==> src/rtl/adc_sequencer.sv <==
// Scanning sequencer for an 8-channel serial ADC with a pipelined address/data protocol.
// Each frame sends the next channel address while reading back the conversion addressed by the previous frame.
module adc_sequencer #(
  parameter int SCLK_DIV   = 4,
  parameter int GAP_CYCLES = 2
) (
  input  logic        clk,
  input  logic        rst_n,
  input  logic        start,
  input  logic        continuous,
  input  logic [7:0]  ch_mask,
  output logic        adc_cs_n,
  output logic        adc_sclk,
  output logic        adc_din,
  input  logic        adc_dout,
  output logic [11:0] sample_data,
  output logic [2:0]  sample_ch,
  output logic        sample_valid,
  input  logic        sample_ready,
  output logic        busy,
  output logic        done
);

  localparam logic [2:0] IDLE     = 3'd0;
  localparam logic [2:0] SETUP    = 3'd1;
  localparam logic [2:0] SHIFT    = 3'd2;
  localparam logic [2:0] GAP      = 3'd3;
  localparam logic [2:0] WAIT_ACK = 3'd4;

  localparam logic [7:0] DIV_LAST = 8'(SCLK_DIV - 1);
  localparam logic [7:0] GAP_LAST = 8'(GAP_CYCLES - 1);

  logic [2:0]  state;
  logic [7:0]  div_cnt;
  logic [7:0]  gap_cnt;
  logic [3:0]  bit_cnt;
  logic [7:0]  mask;
  logic [2:0]  addr_ch;
  logic [2:0]  data_ch;
  logic        data_valid;
  logic [3:0]  remaining;
  logic [11:0] shreg;
  logic        accept;
  logic        free;
  logic        proceed;

  function automatic logic [2:0] lowest_ch(input logic [7:0] m);
    logic [2:0] r;
    r = 3'd0;
    for (int i = 7; i >= 0; i--) begin
      if (m[i]) r = 3'(i);
    end
    return r;
  endfunction

  // Next enabled channel strictly after c, wrapping; returns c itself when it is the only one.
  function automatic logic [2:0] next_ch(input logic [7:0] m, input logic [2:0] c);
    logic [2:0] r;
    logic [2:0] k;
    logic       found;
    r     = c;
    found = 1'b0;
    for (int i = 1; i <= 8; i++) begin
      k = c + 3'(i);
      if (!found && m[k]) begin
        r     = k;
        found = 1'b1;
      end
    end
    return r;
  endfunction

  function automatic logic addr_bit(input logic [3:0] b, input logic [2:0] a);
    logic r;
    case (b)
      4'd2:    r = a[2];
      4'd3:    r = a[1];
      4'd4:    r = a[0];
      default: r = 1'b0;
    endcase
    return r;
  endfunction

  assign accept  = sample_valid && sample_ready;
  assign free    = !sample_valid || sample_ready;
  assign proceed = free && ((state == GAP && gap_cnt == GAP_LAST) || state == WAIT_ACK);

  always_ff @(posedge clk) begin
    if (!rst_n) begin
      state        <= IDLE;
      div_cnt      <= '0;
      gap_cnt      <= '0;
      bit_cnt      <= '0;
      mask         <= '0;
      addr_ch      <= '0;
      data_ch      <= '0;
      data_valid   <= 1'b0;
      remaining    <= '0;
      shreg        <= '0;
      adc_cs_n     <= 1'b1;
      adc_sclk     <= 1'b1;
      adc_din      <= 1'b0;
      sample_data  <= '0;
      sample_ch    <= '0;
      sample_valid <= 1'b0;
      busy         <= 1'b0;
      done         <= 1'b0;
    end else begin
      done <= 1'b0;
      if (done) busy <= 1'b0;
      if (accept) sample_valid <= 1'b0;

      case (state)
        IDLE: begin
          if (start && ch_mask != 8'h00 && !busy) begin
            mask       <= ch_mask;
            addr_ch    <= lowest_ch(ch_mask);
            data_valid <= 1'b0;
            remaining  <= 4'($countones(ch_mask));
            busy       <= 1'b1;
            adc_cs_n   <= 1'b0;
            div_cnt    <= '0;
            state      <= SETUP;
          end
        end
        SETUP: begin
          if (div_cnt == DIV_LAST) begin
            div_cnt  <= '0;
            bit_cnt  <= '0;
            adc_sclk <= 1'b0;
            adc_din  <= 1'b0;
            state    <= SHIFT;
          end else begin
            div_cnt <= div_cnt + 8'd1;
          end
        end
        SHIFT: begin
          if (div_cnt != DIV_LAST) begin
            div_cnt <= div_cnt + 8'd1;
          end else begin
            div_cnt <= '0;
            if (!adc_sclk) begin
              adc_sclk <= 1'b1;
              if (bit_cnt >= 4'd4) shreg <= {shreg[10:0], adc_dout};
            end else if (bit_cnt == 4'd15) begin
              adc_cs_n <= 1'b1;
              adc_din  <= 1'b0;
              gap_cnt  <= '0;
              state    <= GAP;
              // The dummy frame of a fresh scan carries a stale conversion and is dropped.
              if (data_valid) begin
                sample_data  <= shreg;
                sample_ch    <= data_ch;
                sample_valid <= 1'b1;
                remaining    <= remaining - 4'd1;
              end
            end else begin
              adc_sclk <= 1'b0;
              bit_cnt  <= bit_cnt + 4'd1;
              adc_din  <= addr_bit(bit_cnt + 4'd1, addr_ch);
            end
          end
        end
        GAP: begin
          if (gap_cnt != GAP_LAST) gap_cnt <= gap_cnt + 8'd1;
          else if (!free) state <= WAIT_ACK;
        end
        WAIT_ACK: begin
        end
        default: state <= IDLE;
      endcase

      // Leaving GAP/WAIT_ACK: next frame, scan restart, or finish.
      if (proceed) begin
        if (remaining == 4'd0 && !(continuous && ch_mask != 8'h00)) begin
          done  <= 1'b1;
          state <= IDLE;
        end else begin
          if (remaining == 4'd0) begin
            mask      <= ch_mask;
            remaining <= 4'($countones(ch_mask));
            addr_ch   <= next_ch(ch_mask, addr_ch);
          end else begin
            addr_ch <= next_ch(mask, addr_ch);
          end
          data_ch    <= addr_ch;
          data_valid <= 1'b1;
          adc_cs_n   <= 1'b0;
          div_cnt    <= '0;
          state      <= SETUP;
        end
      end
    end
  end

endmodule
==> config.mk <==
export PLATFORM = ihp-sg13g2
export DESIGN_NAME = adc_sequencer
export DESIGN_NICKNAME = d
export VERILOG_FILES = /design/src/rtl/adc_sequencer.sv
export SDC_FILE = /design/constraint.sdc
export NUM_CORES = 1
export LEC_CHECK = 0
export ABC_AREA = 1
export ABC_CLOCK_PERIOD_IN_PS = 2600
export BUFFER_PORTS_ARGS = -buffer_cell sg13g2_buf_2
export CAP_MARGIN = 10
export CORE_ASPECT_RATIO = 1.75
export CORE_UTILIZATION = 65
export CTS_CLUSTER_SIZE = 6
export DETAILED_ROUTE_END_ITERATION = 16
export GPL_TIMING_DRIVEN = 0
export PLACE_DENSITY = 0.95
export SETUP_SLACK_MARGIN = 0.3
export SKIP_LAST_GASP = 1
export SYNTH_ARGS = -nofsm -noshare
export SYNTH_HDL_FRONTEND = slang
export SYNTH_SLANG_ARGS = --single-unit
==> constraint.sdc <==
create_clock -name clk -period 2.6 [get_ports clk]
set_input_delay 0.13 -clock clk [delete_from_list [all_inputs] [get_ports clk]]
set_output_delay 0.13 -clock clk [all_outputs]
set_load 0.05 [all_outputs]
==> ihp-sg13g2_excerpts/config.mk <==
# From ihp-sg13g2/config.mk (excerpt)
# The design's config.mk overrides what is set with ?=.
export DONT_USE_CELLS += \
sg13g2_lgcp_1 \
sg13g2_sighold \
sg13g2_slgcp_1 \
sg13g2_dfrbp_2
export CORE_MARGIN ?= 17.5
export PLACE_DENSITY ?= 0.65
export MIN_ROUTING_LAYER    ?= Metal2
export MAX_ROUTING_LAYER    ?= Metal5
==> ihp-sg13g2_excerpts/tech.lef <==
# From ihp-sg13g2/lef/sg13g2_tech.lef (excerpt)
LAYER Metal1
  TYPE ROUTING ;
  DIRECTION HORIZONTAL ;
  PITCH 0.42 ;
  WIDTH 0.16 ;
END Metal1
LAYER Metal2
  TYPE ROUTING ;
  DIRECTION VERTICAL ;
  PITCH 0.48 ;
  WIDTH 0.20 ;
END Metal2
LAYER Metal3
  TYPE ROUTING ;
  DIRECTION HORIZONTAL ;
  PITCH 0.42 ;
  WIDTH 0.20 ;
END Metal3
LAYER Metal4
  TYPE ROUTING ;
  DIRECTION VERTICAL ;
  PITCH 0.48 ;
  WIDTH 0.20 ;
END Metal4
LAYER Metal5
  TYPE ROUTING ;
  DIRECTION HORIZONTAL ;
  PITCH 0.42 ;
  WIDTH 0.20 ;
END Metal5
# From ihp-sg13g2/lef/sg13g2_stdcell.lef (excerpt)
SITE CoreSite
  CLASS CORE ;
  SIZE 0.48 BY 3.78 ;
END CoreSite
==> ihp-sg13g2_excerpts/setRC.tcl <==
# From ihp-sg13g2/setRC.tcl (excerpt)
# Resistance in kohm and capacitance in pF, per um of wire. Final timing uses extracted values instead.
set_layer_rc -layer Metal2 -resistance 2.53519E-03 -capacitance 1.69121E-04
set_layer_rc -layer Metal3 -resistance 1.54329E-03 -capacitance 1.82832E-04
set_layer_rc -layer Metal4 -resistance 6.31424E-04 -capacitance 1.66454E-04
set_layer_rc -layer Metal5 -resistance 6.84051E-04 -capacitance 8.57431E-05
set_wire_rc -signal -resistance 2.07259E-03 -capacitance 1.73072E-04
set_wire_rc -clock -resistance 2.48603E-03 -capacitance 1.44812E-04
==> ihp-sg13g2_excerpts/cells.lib <==
/* Parts of the Liberty data used for synthesis and timing (excerpt, values as in the source). It
   holds, for a selection of cell families, the type with the most instances after synthesis. Some
   cells of the worst setup path after synthesis are included. Delay tables are given for some arcs
   of that path, cut to the rows and columns near its slews and loads. Where several tables fit an
   arc's edges, the slowest sets its delay; tables that set no delay on this path are left out.
   Everything else is left out. */
/* ihp-sg13g2/lib/sg13g2_stdcell_typ_1p20V_25C.lib */
library (sg13g2_stdcell_typ_1p20V_25C) {
  delay_model : table_lookup;
  capacitive_load_unit (1,pf);
  leakage_power_unit : "1pW";
  time_unit : "1ns";
  voltage_unit : "1V";
  input_threshold_pct_fall : 50;
  input_threshold_pct_rise : 50;
  nom_temperature : 25;
  nom_voltage : 1.2;
  output_threshold_pct_fall : 50;
  output_threshold_pct_rise : 50;
  slew_lower_threshold_pct_fall : 20;
  slew_lower_threshold_pct_rise : 20;
  slew_upper_threshold_pct_fall : 80;
  slew_upper_threshold_pct_rise : 80;
  operating_conditions (sg13g2_stdcell_typ_1p20V_25C) {
    process : 1;
    temperature : 25;
    voltage : 1.2;
  }
  lu_table_template (TIMING_DELAY_7x7ds1) {
    variable_1 : input_net_transition;
    variable_2 : total_output_net_capacitance;
  }
  cell (sg13g2_a21oi_1) {
    area : 9.072;
    cell_leakage_power : 114.477;
    pin (Y) {
      direction : "output";
      function : "!((A1*A2)+B1)";
    }
    pin (A1) {
      direction : "input";
      capacitance : 0.00301392;
    }
    pin (A2) {
      direction : "input";
      capacitance : 0.00304949;
    }
    pin (B1) {
      direction : "input";
      capacitance : 0.00287829;
    }
  }
  cell (sg13g2_buf_16) {
    area : 45.36;
    pin (X) {
      direction : "output";
      function : "A";
      timing () {
        related_pin : "A";
        timing_sense : positive_unate;
        timing_type : combinational;
        cell_rise (TIMING_DELAY_7x7ds1) {
          index_1 ("0.0186, 0.0966, 0.174");
          index_2 ("0.001, 0.3744");
          values ( \
            "0.0559696, 0.129942", \
            "0.09361, 0.168776", \
            "0.118026, 0.195208" \
          );
        }
      }
    }
    pin (A) {
      direction : "input";
      capacitance : 0.0170499;
    }
  }
  cell (sg13g2_dfrbpq_1) {
    area : 48.9888;
    cell_leakage_power : 510.516;
    pin (Q) {
      direction : "output";
      function : "IQ";
      timing () {
        related_pin : "CLK";
        timing_sense : non_unate;
        timing_type : rising_edge;
        cell_rise (TIMING_DELAY_7x7ds1) {
          index_1 ("0.0186, 0.0966");
          index_2 ("0.001, 0.0234");
          values ( \
            "0.156312, 0.221556", \
            "0.193883, 0.259702" \
          );
        }
      }
    }
    pin (CLK) {
      direction : "input";
      capacitance : 0.00276968;
    }
    pin (D) {
      direction : "input";
      capacitance : 0.00141962;
    }
    pin (RESET_B) {
      direction : "input";
      capacitance : 0.00508666;
    }
    ff (IQ,IQN) {
      clear : "RESET_B'";
      clocked_on : "CLK";
      next_state : "D";
    }
  }
  cell (sg13g2_nand2_1) {
    area : 7.2576;
    cell_leakage_power : 81.2456;
    pin (Y) {
      direction : "output";
      function : "!(A*B)";
    }
    pin (A) {
      direction : "input";
      capacitance : 0.00288593;
    }
    pin (B) {
      direction : "input";
      capacitance : 0.00297812;
    }
  }
  cell (sg13g2_nand2_2) {
    area : 10.8864;
    pin (Y) {
      direction : "output";
      function : "!(A*B)";
      timing () {
        related_pin : "A";
        timing_sense : negative_unate;
        timing_type : combinational;
        cell_fall (TIMING_DELAY_7x7ds1) {
          index_1 ("0.0186, 0.0966, 0.174");
          index_2 ("0.001, 0.0468, 0.078");
          values ( \
            "0.027759, 0.128487, 0.194985", \
            "0.0486642, 0.169885, 0.237191", \
            "0.0604594, 0.205843, 0.277278" \
          );
        }
      }
    }
    pin (A) {
      direction : "input";
      capacitance : 0.00559162;
    }
    pin (B) {
      direction : "input";
      capacitance : 0.00571313;
    }
  }
  cell (sg13g2_nor2_2) {
    area : 10.8864;
    pin (Y) {
      direction : "output";
      function : "!(A+B)";
      timing () {
        related_pin : "B";
        timing_sense : negative_unate;
        timing_type : combinational;
        cell_rise (TIMING_DELAY_7x7ds1) {
          index_1 ("0.0186, 0.0966");
          index_2 ("0.001, 0.0234, 0.039");
          values ( \
            "0.0310609, 0.0993172, 0.144975", \
            "0.0515849, 0.133242, 0.179925" \
          );
        }
      }
    }
    pin (A) {
      direction : "input";
      capacitance : 0.00580332;
    }
    pin (B) {
      direction : "input";
      capacitance : 0.00560432;
    }
  }
  cell (sg13g2_xor2_1) {
    area : 14.5152;
    pin (X) {
      direction : "output";
      function : "(A^B)";
      timing () {
        related_pin : "A";
        timing_sense : positive_unate;
        timing_type : combinational;
        when : "!B";
        cell_rise (TIMING_DELAY_7x7ds1) {
          index_1 ("0.0186, 0.0966, 0.174");
          index_2 ("0.001, 0.0234");
          values ( \
            "0.0718354, 0.20564", \
            "0.108702, 0.241829", \
            "0.133612, 0.266107" \
          );
        }
      }
    }
    pin (A) {
      direction : "input";
      capacitance : 0.00574527;
    }
    pin (B) {
      direction : "input";
      capacitance : 0.00513561;
    }
  }
}
=== Cells and area after synthesis, for the excerpt's cell types ===
{| class="wikitable"
|+ Cells by type
! cell type !! count !! area of all instances (um^2)
|-
| nand2_1 || 144 || 1045.1
|-
| a21oi_1 || 76 || 689.5
|-
| dfrbpq_1 || 75 || 3674.2
|-
| nand2_2 || 19 || 206.8
|-
| nor2_2 || 7 || 76.2
|-
| buf_16 || 3 || 136.1
|-
| xor2_1 || 2 || 29.0
|-
| other types (29) || 390 || 3441.7
|-
| all cells || 716 || 9298.6
|}

=== Cell delays on the worst setup path before layout ===
Ideal clock, no wire load.

* Kind: register -> register
* Launch clock arrival: 0.0000 ns

{| class="wikitable"
|+ Arc by arc
! cell type !! arc !! edges !! slew at the input (ns) !! load (pF) !! arc delay (ns) !! output arrival (ns)
|-
| dfrbpq_1 || CLK->Q || rise->rise || 0.0000 || 0.0173 || 0.1948 || 0.1948
|-
| buf_16 || A->X || rise->rise || 0.0798 || 0.0518 || 0.0957 || 0.2906
|-
| xor2_1 || A->X || rise->rise || 0.0294 || 0.0149 || 0.1599 || 0.4505
|-
| buf_8 || A->X || rise->rise || 0.1502 || 0.0305 || 0.1227 || 0.5732
|-
| nand2_1 || B->Y || rise->fall || 0.0346 || 0.0028 || 0.0480 || 0.6211
|-
| nand3_1 || A->Y || fall->rise || 0.0324 || 0.0060 || 0.0447 || 0.6658
|-
| nand2_2 || B->Y || rise->fall || 0.0624 || 0.0055 || 0.0573 || 0.7231
|-
| nor2_2 || B->Y || fall->rise || 0.0362 || 0.0088 || 0.0604 || 0.7835
|-
| nand3_1 || A->Y || rise->fall || 0.0594 || 0.0106 || 0.1181 || 0.9016
|-
| nor2b_2 || A->Y || fall->rise || 0.1145 || 0.0173 || 0.1092 || 1.0108
|-
| nand2_2 || A->Y || rise->fall || 0.1016 || 0.0115 || 0.0774 || 1.0882
|-
| o21ai_1 || A2->Y || fall->rise || 0.0596 || 0.0029 || 0.0878 || 1.1760
|-
| nand2_1 || A->Y || rise->fall || 0.0716 || 0.0028 || 0.0544 || 1.2304
|-
| nand2_1 || A->Y || fall->rise || 0.0389 || 0.0029 || 0.0342 || 1.2646
|-
| nand2_1 || A->Y || rise->fall || 0.0336 || 0.0028 || 0.0426 || 1.3072
|-
| nand2_1 || A->Y || fall->rise || 0.0318 || 0.0057 || 0.0404 || 1.3476
|-
| nand2_2 || A->Y || rise->fall || 0.0495 || 0.0059 || 0.0476 || 1.3952
|-
| a21oi_2 || A1->Y || fall->rise || 0.0364 || 0.0014 || 0.0496 || 1.4448
|}

* Arrival time: 1.4448 ns
* Data required time: 2.4789 ns
* Slack: 1.0342 ns

==> metrics.txt <==
status=complete, but fails checks; violated checks=fanout limit; Crit Path Class=flip-flop to flip-flop; Max Freq=between 400 and 500 MHz; worst slew pin tran=a little under 0.3 ns; largest cells by area after synthesis=dfrbpq_1 40%, nand2_1 11%, a21oi_1 7.4%; Worst Setup End Kind=flip-flop; Die Ht=around 190 um; Metal4 wire length=~3.4 mm; Worst IR Drop VDD=between 4 and 5 mV; Slew Limit Fails=0; Syn Std Cell Area=just over 0.009 mm^2; gr ovfl total=0; crit-path max FO=8; Layout area overhead=19.57%; Worst Hold Class=primary input to flip-flop; Die W=about 130 um; syn_area_per_cell=12.99 um^2; pwr dens=488.5 mW/mm^2; wl on Metal2=~11 mm; part of the cycle the worst path needs=between 80% and 90%; Initial Util=around 67%; Seq cells post-synth=75; Residual DRC=0; routed via count=5548; Place WS=0.4341 ns; crit path time final=between 2 and 2.5 ns; WL Metal3=approximately 6.4 mm; endpoints failing setup=0; max-cap violations=0; register area=approximately 0.0037 mm^2; row cnt=41; Mapped Cells=around 720; die area=approximately 0.024 mm^2; Slew HR=between 80% and 90%; Top FF cell, synth=dfrbpq_1; share of cells above drive strength 1=between 10% and 20%; all-layer global routing usage=roughly an eighth; CP cell instances=buf_16 > inv_4 > buf_1 > nand2_2 > nand2_2 > inv_4 > buf_1 > nand3_1 > nand2_1 > nor2_2 > nand3_1 > nor2b_2 > nand4_1 > nand2_2 > or2_1 > nand2_1 > nand2_1 > a21oi_2; Largest delay share family, worst path=simple AND/OR/NAND/NOR gates; Root Driver=buf_8; Filler cells=between 500 and 600; WL/cell=about 24 um; area leader, netlist=dfrbpq_1; max-fanout violation count=1; initial antenna violation count=0; Clock Path Buffers=2; Hold Slack=slightly below 0.03 ns; Crit path largest cell delay=around 0.22 ns; skew final=~0.0065 ns; final hold vios=0; final wirelength=20.69 mm; number of global-route vias before repair=between 5000 and 6000; I/O Pins=35; CP required=2.78 ns; Startpoint Class=flip-flop; post-DP HPWL=~16 mm; YS warnings=1; hold_buf cts=0; first-pass GRT wire length=33.17 mm; register area share after synthesis=around two fifths; port buffer count=33; Ant. Diodes=0; tap cells=0; H-tree depth=4; pin count of the biggest net entering global routing=17; Leak=approximately 0.26 uW; CP arrival=roughly 2.3 ns; Final WS setup=around 0.48 ns; Iteration-0 DRC Markers=679; Avg Vias per Cell=roughly 6.4; Antenna Nets Post-Route=0; Inserted Clock Buffers=17; final setup TNS=0 ns; CTS tree=done; top cell type's share of synthesized area=39.51%; core region area=roughly 0.014 mm^2; CP Buf/Inv Count=5; RSZ-0062 raised after global routing=false; Placer Congestion=~0.47; area of the multi-input gates=0.004757 mm^2; CTS sink cnt=between 70 and 80; library cells used by synthesis=36; Total Nets Final=slightly below 900; clock transition at the registers of the reported paths=~0.03 ns; Pre-Repair DR Iteration Count=4; slowest CP cell=nand4_1; worst skew pair latency=0.29 ns
## kinds of logic after synthesis
group,after synthesis,share of synthesized area [%]
compound gates,149,14.94
xor+xnor,19,2.966
buf+inv,106,9.288
flops,75,39.51
other cells,1,0.07805
simple gates,366,33.21
## cell usage in the layout (no fill, tap or decap), drive strengths merged
cell,instances
nor2,79
nand3,57
o21ai,61
and2,2
dfrbpq,75
a221oi,1
nand3b,4
nor2b,9
nand2,163
xor2,2
nand2b,11
and3,5
buf,103
or4,1
tiehi,75
or2,2
xnor2,17
a21o,3
a22oi,6
nor3,25
nand4,7
a21oi,78
nor4,1
inv,85
## worst paths after layout
kind	startpoint	end	slack [ns]	depth (start not counted)
worst min-delay path	rst_n	addr_ch[0]$_SDFFE_PN0P_	0.03	3
worst max-delay path	addr_ch[1]$_SDFFE_PN0P_	addr_ch[1]$_SDFFE_PN0P_	0.48	18
worst max register to register	addr_ch[1]$_SDFFE_PN0P_	addr_ch[1]$_SDFFE_PN0P_	0.48	18
worst min register to register	sample_ch[1]$_SDFFE_PN0P_	sample_ch[1]$_SDFFE_PN0P_	0.29	2
## through the flow
step	power (uW)	cell area, um^2	utilization, %	instances
6_report	5431	11120	79.93	872
5_1_grt	5728	11120	79.93	872
2_1_floorplan	3509	9836	-	790
3_3_place_gp	3877	10140	72.86	823
3_5_place_dp	4027	10300	74.06	846
4_1_cts	5365	11080	79.64	868
## tightest hold or removal path, stage by stage
cell	delay [ns]
buf_4	0.07
nand2_1	0.05
nor2_1	0.04
## sequential cells by signal (all words and copies together), names as in the netlist, 3 cells and up
name and flops:
addr_ch 3, bit_cnt 4, data_ch 3, div_cnt 8
gap_cnt 8, mask 8, remaining 4, sample_ch 3
sample_data 12, shreg 12, state 3
## cell usage after synthesis (all sizes together), types with 9 or more instances
cell,n
o21ai,61
nor2,79
xnor2,17
dfrbpq,75
buf,26
nand2,163
inv,80
nor3,25
nor2b,9
nand2b,11
a21oi,78
nand3,57
## final cells by class
cell class	count	share of cell area (%)
Buffer	26	3.639
Clock buffer	17	6.740
Clock inverter	5	0.2448
Inverter	80	4.129
Multi-Input combinational cell	534	42.79
Sequential cell	75	33.05
Tie cell	75	4.896
Timing Repair Buffer	60	4.520
## power breakdown
part	internal [uW]	total, uW	switching, uW
sequential	1740	1810	68.9
combinational	850	2310	1460
clock	925	1310	387
## metal layers
layer / share of wire, % / vias to the layer above / global-route usage (%)
Metal4: 17 / 0 / 2.635
Metal1: - / 2644 / -
Metal2: 52 / 2458 / 37.44
Metal3: 31 / 446 / 13.13
Metal5: 0 / - / 0
## repair_timing
item | CTS | global route
setup buffers | 0 | 4
setup endpoints to repair | 0 | 4
gates resized for setup | 0 | 5
Note: power is estimated with default switching activity, not from simulation.
